==> config.mk <==
export PLATFORM = asap7
export DESIGN_NAME = step_sequencer_flat
export DESIGN_NICKNAME = d
export VERILOG_FILES = /design/src/rtl/step_sequencer_if.sv /design/src/rtl/step_sequencer.sv /design/src/flat_wrapper.sv
export SDC_FILE = /design/constraint.sdc
export NUM_CORES = 1
export LEC_CHECK = 0
export ABC_CLOCK_PERIOD_IN_PS = 840
export BUFFER_PORTS_ARGS = -buffer_cell BUFx2_ASAP7_75t_R
export CAP_MARGIN = 20
export CELL_PAD_IN_SITES_DETAIL_PLACEMENT = 1
export CELL_PAD_IN_SITES_GLOBAL_PLACEMENT = 1
export CORE_UTILIZATION = 48
export CORNER = TC
export CTS_BUF_LIST = BUFx8_ASAP7_75t_R
export DETAILED_ROUTE_END_ITERATION = 12
export GPL_TIMING_DRIVEN = 0
export PLACE_DENSITY = 0.84
export SLEW_MARGIN = 25
export SYNTH_ARGS = -nofsm -noshare
export SYNTH_HDL_FRONTEND = slang
export SYNTH_SLANG_ARGS = --single-unit
==> constraint.sdc <==
# times in ps, capacitances in fF
create_clock -name clk -period 840 [get_ports clk]
set_input_delay 168 -clock clk [delete_from_list [all_inputs] [get_ports clk]]
set_output_delay 168 -clock clk [all_outputs]
set_load 2 [all_outputs]
==> src/rtl/step_sequencer_if.sv <==
// Move-command channel: direction, step count and step period under valid/ready.
// Combinational wires only, so it adds no latency.
// The sender holds its fields stable while cmd_valid is high and cmd_ready is low.
interface step_sequencer_if #(
    parameter int CNT_W = 32,
    parameter int PER_W = 16
);
    logic             cmd_valid;
    logic             cmd_ready;
    logic             cmd_dir;
    logic [CNT_W-1:0] cmd_steps;
    logic [PER_W-1:0] cmd_period;

    modport master (output cmd_valid, cmd_dir, cmd_steps, cmd_period, input cmd_ready);
    modport slave  (input cmd_valid, cmd_dir, cmd_steps, cmd_period, output cmd_ready);
endinterface

==> src/rtl/step_sequencer.sv <==
// Step/dir pulse scheduler for the microstepper, with abort and position tracking.
// First step rises 1 cycle after accept, or 1 + dir_setup cycles after accept; edges are per cycles apart.
// cmd_ready is high only in IDLE, so a command waits until the current move has finished.
module step_sequencer #(
    parameter int CNT_W = 32,
    parameter int PER_W = 16
) (
    input  logic             clk,
    input  logic             resetn,
    step_sequencer_if.slave  cmd,
    input  logic [7:0]       config_pulse_width,
    input  logic [7:0]       config_dir_setup,
    input  logic             abort,
    output logic             step,
    output logic             dir,
    output logic             busy,
    output logic             done,
    output logic [CNT_W-1:0] steps_remaining,
    output logic [CNT_W-1:0] position
);
    // Timer must hold pw + 1 (up to 256) even for narrow period widths
    localparam int TW = (PER_W > 9) ? PER_W : 9;
    localparam logic [TW-1:0]    T_ONE = TW'(1);
    localparam logic [CNT_W-1:0] C_ONE = CNT_W'(1);

    typedef enum logic [1:0] {S_IDLE, S_SETUP, S_HIGH, S_LOW} state_t;

    state_t           state_q, state_n;
    logic [TW-1:0]    tmr_q, tmr_n;
    logic [7:0]       pw_q;
    logic [TW-1:0]    per_q;
    logic             dir_q, step_q, done_q, abort_pend_q;
    logic [CNT_W-1:0] srem_q, pos_q;

    logic             accept, zero_len, need_setup, tmr_done, abort_hit;
    logic             step_n, done_n, enter_high, dir_next;
    logic [7:0]       pw_in;
    logic [TW-1:0]    pw_ext, per_in;

    assign accept     = cmd.cmd_valid && (state_q == S_IDLE);
    assign zero_len   = (cmd.cmd_steps == '0);
    assign need_setup = (cmd.cmd_dir != dir_q) && (config_dir_setup != 8'd0);
    assign tmr_done   = (tmr_q == '0);
    assign abort_hit  = abort || abort_pend_q;
    assign pw_in      = (config_pulse_width == 8'd0) ? 8'd1 : config_pulse_width;
    assign pw_ext     = TW'(pw_in);
    assign per_in     = (TW'(cmd.cmd_period) > pw_ext) ? TW'(cmd.cmd_period) : (pw_ext + T_ONE);
    assign dir_next   = accept ? cmd.cmd_dir : dir_q;

    always_ff @(posedge clk or negedge resetn) begin
        if (!resetn) state_q <= S_IDLE;
        else         state_q <= state_n;
    end

    always_comb begin
        state_n = state_q;
        case (state_q)
            S_IDLE:  if (accept && !zero_len) state_n = need_setup ? S_SETUP : S_HIGH;
            S_SETUP: if (abort) state_n = S_IDLE;
                     else if (tmr_done) state_n = S_HIGH;
            // An abort seen during the high time only takes effect once pw has elapsed
            S_HIGH:  if (tmr_done) state_n = abort_hit ? S_IDLE : S_LOW;
            S_LOW:   if (abort) state_n = S_IDLE;
                     else if (tmr_done) state_n = (srem_q != '0) ? S_HIGH : S_IDLE;
            default: state_n = S_IDLE;
        endcase
    end

    always_comb begin
        cmd.cmd_ready = (state_q == S_IDLE);
        busy          = (state_q != S_IDLE);
        step_n        = (state_n == S_HIGH);
        enter_high    = (state_n == S_HIGH) && (state_q != S_HIGH);
        done_n        = ((state_q != S_IDLE) && (state_n == S_IDLE)) || (accept && zero_len);
    end

    always_comb begin
        tmr_n = tmr_q;
        if (state_n != state_q) begin
            case (state_n)
                S_SETUP: tmr_n = TW'(config_dir_setup) - T_ONE;
                S_HIGH:  tmr_n = (accept ? pw_ext : TW'(pw_q)) - T_ONE;
                S_LOW:   tmr_n = per_q - TW'(pw_q) - T_ONE;
                default: tmr_n = '0;
            endcase
        end else if (!tmr_done) begin
            tmr_n = tmr_q - T_ONE;
        end
    end

    always_ff @(posedge clk or negedge resetn) begin
        if (!resetn) begin
            tmr_q        <= '0;
            pw_q         <= 8'd1;
            per_q        <= TW'(2);
            dir_q        <= 1'b0;
            step_q       <= 1'b0;
            done_q       <= 1'b0;
            abort_pend_q <= 1'b0;
            srem_q       <= '0;
            pos_q        <= '0;
        end else begin
            tmr_q        <= tmr_n;
            step_q       <= step_n;
            done_q       <= done_n;
            abort_pend_q <= (state_q == S_HIGH && state_n == S_HIGH) ? (abort_pend_q | abort) : 1'b0;
            if (accept) begin
                dir_q <= cmd.cmd_dir;
                pw_q  <= pw_in;
                per_q <= per_in;
            end
            if (accept)          srem_q <= enter_high ? (cmd.cmd_steps - C_ONE) : cmd.cmd_steps;
            else if (enter_high) srem_q <= srem_q - C_ONE;
            if (enter_high)      pos_q  <= dir_next ? (pos_q + C_ONE) : (pos_q - C_ONE);
        end
    end

    assign step            = step_q;
    assign dir             = dir_q;
    assign done            = done_q;
    assign steps_remaining = srem_q;
    assign position        = pos_q;
endmodule

==> src/flat_wrapper.sv <==
// flat-port wrapper written by rule: the top's interface ports become plain ports
module step_sequencer_flat 
#(
    parameter int CNT_W = 32,
    parameter int PER_W = 16
)
  (clk, resetn, config_pulse_width, config_dir_setup, abort, step, dir, busy, done, steps_remaining, position, cmd_cmd_valid, cmd_cmd_dir, cmd_cmd_steps, cmd_cmd_period, cmd_cmd_ready);
  step_sequencer_if #(.CNT_W(CNT_W), .PER_W(PER_W)) cmd_i ();
  input  logic clk;
  input  logic resetn;
  input  logic [7:0] config_pulse_width;
  input  logic [7:0] config_dir_setup;
  input  logic abort;
  output logic step;
  output logic dir;
  output logic busy;
  output logic done;
  output logic [CNT_W-1:0] steps_remaining;
  output logic [CNT_W-1:0] position;
  input wire logic [$bits(cmd_i.cmd_valid)-1:0] cmd_cmd_valid;
  input wire logic [$bits(cmd_i.cmd_dir)-1:0] cmd_cmd_dir;
  input wire logic [$bits(cmd_i.cmd_steps)-1:0] cmd_cmd_steps;
  input wire logic [$bits(cmd_i.cmd_period)-1:0] cmd_cmd_period;
  output wire logic [$bits(cmd_i.cmd_ready)-1:0] cmd_cmd_ready;
  assign cmd_i.cmd_valid = cmd_cmd_valid;
  assign cmd_i.cmd_dir = cmd_cmd_dir;
  assign cmd_i.cmd_steps = cmd_cmd_steps;
  assign cmd_i.cmd_period = cmd_cmd_period;
  assign cmd_cmd_ready = cmd_i.cmd_ready;
  step_sequencer #(.CNT_W(CNT_W), .PER_W(PER_W)) u_core (.clk(clk), .resetn(resetn), .cmd(cmd_i), .config_pulse_width(config_pulse_width), .config_dir_setup(config_dir_setup), .abort(abort), .step(step), .dir(dir), .busy(busy), .done(done), .steps_remaining(steps_remaining), .position(position));
endmodule
### Yosys cells after proc, flatten, opt, wreduce, memory -nomap -nowiden

Cells that the tools add are included.
W data, S select, Z words.

| cells by class | value |
|---|---|
| bitwise logic cells | 1 |
| $add $sub $neg | 10 |
| reductions and logical operators | 19 |
| div/mod/pow operators | 0 |
| equality and inequality tests | 10 |
| mux-type cells | 22 |
| shift operators | 0 |
| order comparisons | 1 |
| multipliers | 0 |

Operators by type and width:

| cell | number |
|---|---|
| $mux W32 | 4 |
| $sub A32 B1 Y32 const B | 3 |
| $mux W16 | 3 |
| $pmux W16 S3 | 1 |
| $sub A16 B1 Y16 const B | 3 |
| $add A32 B1 Y32 const B | 1 |
| $logic_not A32 Y1 | 1 |
| $reduce_bool A32 Y1 | 1 |
| $mux W2 | 9 |
| $gt A16 B8 Y1 | 1 |
| $logic_not A16 Y1 | 1 |
| $mux W8 | 2 |
| $sub A16 B8 Y16 | 1 |
| $add A8 B1 Y9 const B | 1 |
| $sub A8 B1 Y9 const B | 1 |
| $eq A2 B2 Y1 const B | 4 |
| $logic_not A8 Y1 | 1 |
| $pmux W2 S4 | 1 |
| $reduce_bool A8 Y1 | 1 |
| $logic_and A1 B1 Y1 | 7 |
| $eq A2 B1 Y1 const B | 2 |
| $logic_not A2 Y1 | 2 |
| $ne A2 B2 Y1 const B | 2 |
| $reduce_bool A2 Y1 | 2 |
| other kinds (6) | 8 |

| storage, ports and cells | value |
|---|---|
| bits in read-only memories | 0 |
| bits in latches | 0 |
| memories kept | 0 |
| bits in writable memories | 0 |
| flip-flop bits (word level) | 110 |
| logic and storage cells | 73 |
| bits of input ports | 69 |
| output and inout port bits | 69 |

### Logic depth before layout (Yosys ltp)

Gate-level depths: netlist (run 1).

| depth | value |
|---|---|
| word-level depth | 9 |
| gate-level depth with buffers | 18 |

### Worst setup path after synthesis (run 1)

OpenSTA, ideal clock, no wires.

| timing | value |
|---|---|
| path type | input -> register |
| start point | input cmd_cmd_valid |
| end point | register u_core.pos_q[20], in the netlist u_core.position[20] |
| stages on the path | 17 |
| data required time | 821.1 ps |
| slack | 157.2 ps |
| data arrival time | 663.9 ps |
| path through | NAND3x2 > OR2x2 > BUFx3 > NAND2x2 > INVx3 > BUFx2 > BUFx2 > FAx1 > INVx1 > OR3x1 > OR4x1 > OA31x2 > AOI211x1 > AO21x1 > XNOR2x2 > AND2x2 > XNOR2x2 |

| on the way | value |
|---|---|
| elaborated cells on any way between the ends | 8 |

RTL lines:

| item | RTL line | source |
|---|---|---|
| start: declaration | flat_wrapper.sv:20 | `input wire logic [$bits(cmd_i.cmd_valid)-1:0] cmd_cmd_valid;` |
| $logic_and A1 B1 Y1 | step_sequencer.sv:40 | `assign accept = cmd.cmd_valid && (state_q == S_IDLE);` |
| $mux W1 | n/a |  |
| net u_core.dir_next | step_sequencer.sv:36 | `logic step_n, done_n, enter_high, dir_next;` |
| $mux W32 | step_sequencer.sv:114 | `if (enter_high) pos_q <= dir_next ? (pos_q + C_ONE) : (pos_q - C_ONE);` |
| end signal: assignment | step_sequencer.sv:114 |  |
| end: declaration | step_sequencer.sv:33 | `logic [CNT_W-1:0] srem_q, pos_q;` |

The timed path passes the listed nets, and every way through them passes these cells.
A chain may end at the register's enable or synchronous reset.

### Final worst setup path (run 1)

Same ends and word-level chain as after synthesis.

==> flow_metrics.tcl, run 1 <==
set metrics [dict create \
    end_kind "register" \
    coreArea_um2 293.0 \
    wl_per_cell_um 2.493 \
    route.m3.wl_um 1909 \
    stdcell_area_um2 165.6 \
    die_h_um 19.29 \
    drt-total-wl_um 3749 \
    ys_seq_area_frac 0.2905 \
    clkTransAtPathRegs_ps 22 \
    startpoint_type "primary input" \
    finClkSkew_ps 5.716 \
    path_max_fanout 11 \
    stdcell_count 1504 \
    yosys_warnings 1 \
    m2_length_um 1361 \
    drtIter0Drc 233 \
    yosys_register_bits 110 \
    slew_headroom 0.6467 \
    clock_sinks 110 \
    yosys.cell_types.count 56 \
    cts_max_path_buffers 2 \
    gr-usage-m3 0.2617 \
    drc_errors 0 \
    power.switching_mw 0.5645 \
    cts_buffers 9 \
    p_leak_nw 121.9 \
    final_core_util 0.5653 \
    finalMaxSlewViolations 0 \
    timing.final.ws_setup_ps 94.79 \
    io_buffers 137 \
    hpwl_um 2964 \
    fin_crit_ps 745.2 \
    vias_per_cell 7.711 \
    switching_share 0.4430 \
    final_common_cell "BUFx2" \
    maxCapViolations 0 \
    grt_busiest_layer "M2" \
    place_area_um2 162.8 \
    place_inst 1488 \
    insertion_delay_ps 60 \
    synth.avg_cell_area_um2 0.1289 \
    worstPathCellList "BUFx2, NAND3x2, NAND2x1, NAND2x2, INVx3, BUFx2, BUFx2, FAx1, INVx1, OR3x1, OR4x1, OA31x2, AOI211x1, AO21x1, XNOR2x2, AND2x2, XNOR2x2" \
    final_antenna_net_count 0 \
    gr-usage-all-layers 0.1223 \
    syn2layout_area_growth_pct 15.39 \
    use_m2 0.2834 \
    die_w_um 19.29 \
    final_nets 1445 \
    synth_area_um2 143.6 \
    critPathBufInv 5 \
    synthCells 1114 \
    path_delay_family "simple AND/OR/NAND/NOR gates" \
    worst_ep_required_time_ps 881 \
    first_global_vias 10816 \
    io_pins 138 \
    dp_slack_ps 42.75 \
    powerDensity_mw_per_mm2 7692 \
    hold_buffers 0 \
    setup_violations 0 \
    use_m4 0.02777 \
    final_cell_mix "188 x BUFx2, 132 x INVx1, 110 x DFFASRHQNx1, 110 x TIEHIx1, 98 x AO21x1" \
    m4WireLength_um 402 \
    p_clk_frac 0.080 \
    grt_max_degree 43 \
    grt_remaining_overflow 0 \
    grt_first_pass_wirelength_um 5736 \
    clock.fmax_ghz 1.342 \
    holdWs_ps 67.65 \
    dieArea_um2 372.2 \
    arrival_ps 786 \
    critPathKind "in2reg" \
    vias 11598 \
    dr.pass1.iters 4 \
    cts-resized-gates 0 \
    final.setup.tns_ps 0 \
    hp-class "reg2reg" \
    cell_internal_pwr_mw 0.7095 \
    seqPwrFrac 0.261 \
    comb_power_share 0.659 \
    worst_pin_slew_ps 113.1 \
    critPathSlowestCell "BUFx2" \
    hold_violations 0 \
    min_period_over_period 0.8872 \
    drive_above_1_share 0.3716 \
    status "completed" \
    root_buffer "BUFx8" \
    postCtsSetupBuffers 0 \
    globalplace.congestion 0.6011 \
    start_util 0.4899 \
    critical_path.most_common_cell "BUFx2" \
    num_antenna_cells 0 \
    fin_total_pwr_mw 1.274 \
    ir_worst_vdd_v 0.002364 \
    rows 63 \
    critPathMaxStageDelay_ps 51 \
    rsz0062_at_grt "no" \
    htreeDepth 3 \
    cts_tree "done" \
]
-- power groups by stage --
stage | combinational, mW | sequential [mW] | clock (mW)
finish | 0.839 | 0.333 | 0.102
global route | 0.874 | 0.338 | 0.107
CTS | 0.838 | 0.332 | 0.103
detailed placement | 0.836 | 0.336 | 0
global placement | 0.826 | 0.335 | 0
floorplan | 0.686 | 0.323 | 0
-- synthesized netlist by cell type (all sizes together) --
master | count | area (um^2)
OR3 | 47 | 4.112
AOI22 | 3 | 0.4374
OR2 | 13 | 1.225
NAND2 | 51 | 4.636
INV | 133 | 5.847
TIEHI | 1 | 0.04374
AO221 | 3 | 0.4666
AO222 | 7 | 1.225
OA211 | 25 | 2.916
MAJ | 9 | 1.181
AOI221 | 1 | 0.2041
AND2 | 65 | 5.861
BUF | 67 | 6.094
NOR3 | 2 | 0.3208
XNOR2 | 111 | 18.24
OA222 | 1 | 0.1750
NOR2 | 49 | 4.461
OR4 | 42 | 4.287
OAI22 | 1 | 0.1458
AO21 | 101 | 8.879
AND3 | 75 | 6.823
FA | 3 | 0.6124
AOI21 | 19 | 2.216
OA22 | 4 | 0.5832
AND4 | 42 | 4.287
AO211 | 1 | 0.2333
AND5 | 17 | 2.333
XOR2 | 10 | 1.604
DFFASRHQN | 110 | 41.70
NAND3 | 6 | 1.225
OR5 | 6 | 0.7144
AO31 | 1 | 0.2333
OA31 | 3 | 0.6561
AOI211 | 3 | 0.5249
OA21 | 47 | 4.797
AO22 | 9 | 1.196
OAI21 | 17 | 1.983
AO32 | 8 | 0.9331
OA33 | 1 | 0.1458
-- kinds of logic (layout without fill, tap and decap cells) --
group | count (synthesis) | in the layout | share of synthesized area
adders and majority gates | 12 | 12 | 0.01249
DFF | 110 | 110 | 0.2905
xor gates and xnor gates | 121 | 121 | 0.1382
AOI/OAI and AO/OA | 255 | 255 | 0.1947
buffers and inverters | 200 | 355 | 0.08318
and+or+nand+nor | 415 | 415 | 0.2806
other | 1 | 110 | 0.0003047
-- layout make-up --
| class | instances | area (um^2) |
|---|---|---|
| clock inverters | 7 | 1.298 |
| plain buffers | 67 | 6.094 |
| clock buffers | 9 | 1.575 |
| flip-flops and latches | 110 | 41.70 |
| multi-input cells | 803 | 89.87 |
| repair buffers | 139 | 10.77 |
| fillers | 2216 | 127.4 |
| tie cells | 110 | 4.811 |
| well taps | 126 | 3.674 |
| inverters | 133 | 5.847 |
-- worst paths after layout --
| check | startpoint | endpoint | slack [ps] | cells after the start |
|---|---|---|---|---|
| worst max-delay path | cmd_cmd_valid | u_core.position[20]$_DFFE_PN0P_ | 95 | 17 |
| worst min-delay path | u_core.steps_remaining[31]$_DFFE_PN0P_ | u_core.steps_remaining[31]$_DFFE_PN0P_ | 68 | 1 |
| worst max register to register | u_core.state_q[1]$_DFF_PN0_ | u_core.position[20]$_DFFE_PN0P_ | 140 | 17 |
| worst min register to register | u_core.steps_remaining[31]$_DFFE_PN0P_ | u_core.steps_remaining[31]$_DFFE_PN0P_ | 68 | 1 |
| max in group asynchronous | resetn | u_core.pw_q[0]$_DFFE_PN1P_ | 631 | 2 |
| min in group asynchronous | resetn | u_core.per_q[5]$_DFFE_PN0P_ | 120 | 1 |
-- state kept, by name, summed over array words and instances, names as in the netlist --
| name | flops |
|---|---|
| u_core.position | 32 |
| u_core.steps_remaining | 32 |
| u_core.per_q | 16 |
| u_core.tmr_q | 16 |
| u_core.pw_q | 8 |
| u_core.state_q | 2 |
| u_core.abort_pend_q | 1 |
| u_core.dir | 1 |
| u_core.done | 1 |
| u_core.step | 1 |
-- metal layers --
layer  vias to the layer above  part of all wire
M7                           -                 0
M6                           0                 0
M5                           0             0.020
M4                          89              0.11
M3                         739              0.51
M2                        6539              0.36
M1                        4231                 -
-- worst register-to-register path: stages (launching register included) --
cell	delay (ps)
DFFASRHQNx1	57
BUFx3	32
NAND3x2	31
NAND2x1	43
NAND2x2	43
INVx3	25
BUFx2	45
BUFx2	52
FAx1	53
INVx1	30
OR3x1	38
OR4x1	49
OA31x2	30
AOI211x1	27
AO21x1	41
XNOR2x2	41
AND2x2	20
XNOR2x2	28
No activity file was read; power rests on OpenSTA's default activity.
==> run 2: changes to the inputs <==
==> config.mk (replaced) <==
export PLATFORM = asap7
export DESIGN_NAME = step_sequencer_flat
export DESIGN_NICKNAME = d
export VERILOG_FILES = /design/src/rtl/step_sequencer_if.sv /design/src/rtl/step_sequencer.sv /design/src/flat_wrapper.sv
export SDC_FILE = /design/constraint.sdc
export NUM_CORES = 1
export LEC_CHECK = 0
export BUFFER_PORTS_ARGS = -buffer_cell BUFx2_ASAP7_75t_R
export CAP_MARGIN = 20
export CORE_UTILIZATION = 50
export CORNER = TC
export CTS_BUF_LIST = BUFx8_ASAP7_75t_R
export DETAILED_ROUTE_END_ITERATION = 12
export GPL_TIMING_DRIVEN = 0
export PLACE_DENSITY = 0.72
export SLEW_MARGIN = 25
export SYNTH_ARGS = -nofsm -noshare
export SYNTH_HDL_FRONTEND = slang
export SYNTH_SLANG_ARGS = --single-unit
==> flow_metrics.tcl, run 2 (synthesis gave the netlist of run 1 again) <==
set metrics [dict create \
    gr-usage-all-layers 0.1167 \
    worstPathCellList "BUFx2, NAND3x2, NAND2x1, NAND2x2, INVx3, BUFx2, BUFx2, FAx1, INVx1, OR3x1, OR4x1, OA31x2, AOI211x1, AO21x1, XNOR2x2, AND2x2, XNOR2x2" \
    syn2layout_area_growth_pct 15.08 \
    worst_pin_slew_ps 120.8 \
    powerDensity_mw_per_mm2 7692 \
    coreArea_um2 282.9 \
    htreeDepth 3 \
    root_buffer "BUFx8" \
    drt-total-wl_um 3501 \
    first_global_vias 10391 \
    cts_buffers 9 \
    dr.pass1.iters 4 \
    critPathSlowestCell "FAx1" \
    critPathBufInv 5 \
    cell_internal_pwr_mw 0.7097 \
    cts_tree "done" \
    final_antenna_net_count 0 \
    hp-class "reg2reg" \
    status "completed" \
    dieArea_um2 358.9 \
    drive_above_1_share 0.3716 \
    min_from "u_core.steps_remaining[31]$_DFFE_PN0P_" \
    clock.fmax_ghz 1.349 \
    reg2reg_slack_ps 141 \
    drc_errors 0 \
    arrival_ps 781 \
    rows 62 \
    globalplace.congestion 0.5716 \
    wl_per_cell_um 2.331 \
    final_common_cell "BUFx2" \
    io_buffers 137 \
    die_w_um 18.94 \
    final_core_util 0.5839 \
    maxCapViolations 0 \
    cts-resized-gates 0 \
    finalMaxSlewViolations 0 \
    grt_max_degree 44 \
    startpoint_type "primary input" \
    r2r_cells 17 \
    grt_remaining_overflow 0 \
    path_delay_family "simple AND/OR/NAND/NOR gates" \
    hold_buffers 0 \
    rr_endpoint "u_core.position[20]$_DFFE_PN0P_" \
    critPathKind "in2reg" \
    switching_share 0.4414 \
    critPathMaxStageDelay_ps 54 \
    clkTransAtPathRegs_ps 21 \
    hold_depth 1 \
    die_h_um 18.94 \
    min_period_over_period 0.8824 \
    power.switching_mw 0.5608 \
    comb_power_share 0.658 \
    vias 11654 \
    critical_path.most_common_cell "BUFx2" \
    rsz0062_at_grt "no" \
    path_max_fanout 11 \
    fin_crit_ps 741.2 \
    finClkSkew_ps 5.451 \
    vias_per_cell 7.759 \
    fin_total_pwr_mw 1.271 \
    p_clk_frac 0.080 \
    clock_sinks 110 \
    reg2reg_from "u_core.state_q[1]$_DFF_PN0_" \
    final_nets 1445 \
    worst_hold_path.endpoint "u_core.steps_remaining[31]$_DFFE_PN0P_" \
    setup_violations 0 \
    seqPwrFrac 0.262 \
    grt_first_pass_wirelength_um 5412 \
    io_pins 138 \
    num_antenna_cells 0 \
    hold_violations 0 \
    end_kind "register" \
    p_leak_nw 121.9 \
    final.setup.tns_ps 0 \
    worst_ep_required_time_ps 879 \
    insertion_delay_ps 59 \
    slew_headroom 0.6224 \
    cts_max_path_buffers 2 \
    hpwl_um 2736 \
    final_cell_mix "188 x BUFx2, 132 x INVx1, 110 x DFFASRHQNx1, 110 x TIEHIx1, 98 x AO21x1" \
    drtIter0Drc 243 \
    start_util 0.5074 \
    ir_worst_vdd_v 0.002325 \
    postCtsSetupBuffers 0 \
]
[run 2: power groups by stage]
| stage | Combinational [mW] | Clock (mW) | Sequential, mW |
|---|---|---|---|
| 2_1_floorplan | 0.686 | 0 | 0.323 |
| 3_3_place_gp | 0.826 | 0 | 0.335 |
| 3_5_place_dp | 0.832 | 0 | 0.336 |
| 4_1_cts | 0.835 | 0.103 | 0.332 |
| 5_1_grt | 0.869 | 0.107 | 0.337 |
| 6_report | 0.836 | 0.102 | 0.332 |
[run 2: through the flow]
| step | cells | cell area [um^2] | setup WS, ps | hold WS, ps |
|---|---|---|---|---|
| 6_report | 1502 | 165.2 | 98.78 | 68.68 |
| 5_1_grt | 1502 | 165.2 | 83.68 | 69.78 |
| 4_1_cts | 1502 | 165.2 | 111.0 | 67.39 |
| 3_5_place_dp | 1486 | 162.7 | 53.43 | 66.60 |
| 3_3_place_gp | 1484 | 161.9 | 53.65 | 66.38 |
| 2_1_floorplan | 1223 | 148.3 | 157.2 | 63.22 |
[run 2: worst max path at each step]
stage,from,endpoint,depth (start not counted)
floorplan,cmd_cmd_valid,u_core.position[20]$_DFFE_PN0P_,17
global placement,cmd_cmd_valid,u_core.position[20]$_DFFE_PN0P_,17
detailed placement,cmd_cmd_valid,u_core.position[20]$_DFFE_PN0P_,17
CTS,cmd_cmd_valid,u_core.position[20]$_DFFE_PN0P_,17
global route,cmd_cmd_valid,u_core.position[20]$_DFFE_PN0P_,17
finish,cmd_cmd_valid,u_core.position[20]$_DFFE_PN0P_,17
[run 2: layout make-up]
type	instances	area (um^2)
Buffer	67	6.094
Clock buffer	9	1.575
Clock inverter	7	0.9185
Fill cell	1582	117.7
Inverter	133	5.847
Multi-Input combinational cell	803	89.87
Sequential cell	110	41.70
Tap cell	124	3.616
Tie cell	110	4.811
Timing Repair Buffer	139	10.77
[run 2: per-layer routing]
layer | global-route usage | share of wire | vias up | wire (um)
M6 | 0 | 0.00086 | 0 | 3
M3 | 0.2420 | 0.49 | 852 | 1732
M2 | 0.2837 | 0.37 | 6471 | 1304
M4 | 0.01948 | 0.11 | 97 | 382
M1 | - | - | 4232 | -
M7 | 0 | 0 | - | 0
M5 | 0.02218 | 0.022 | 2 | 77
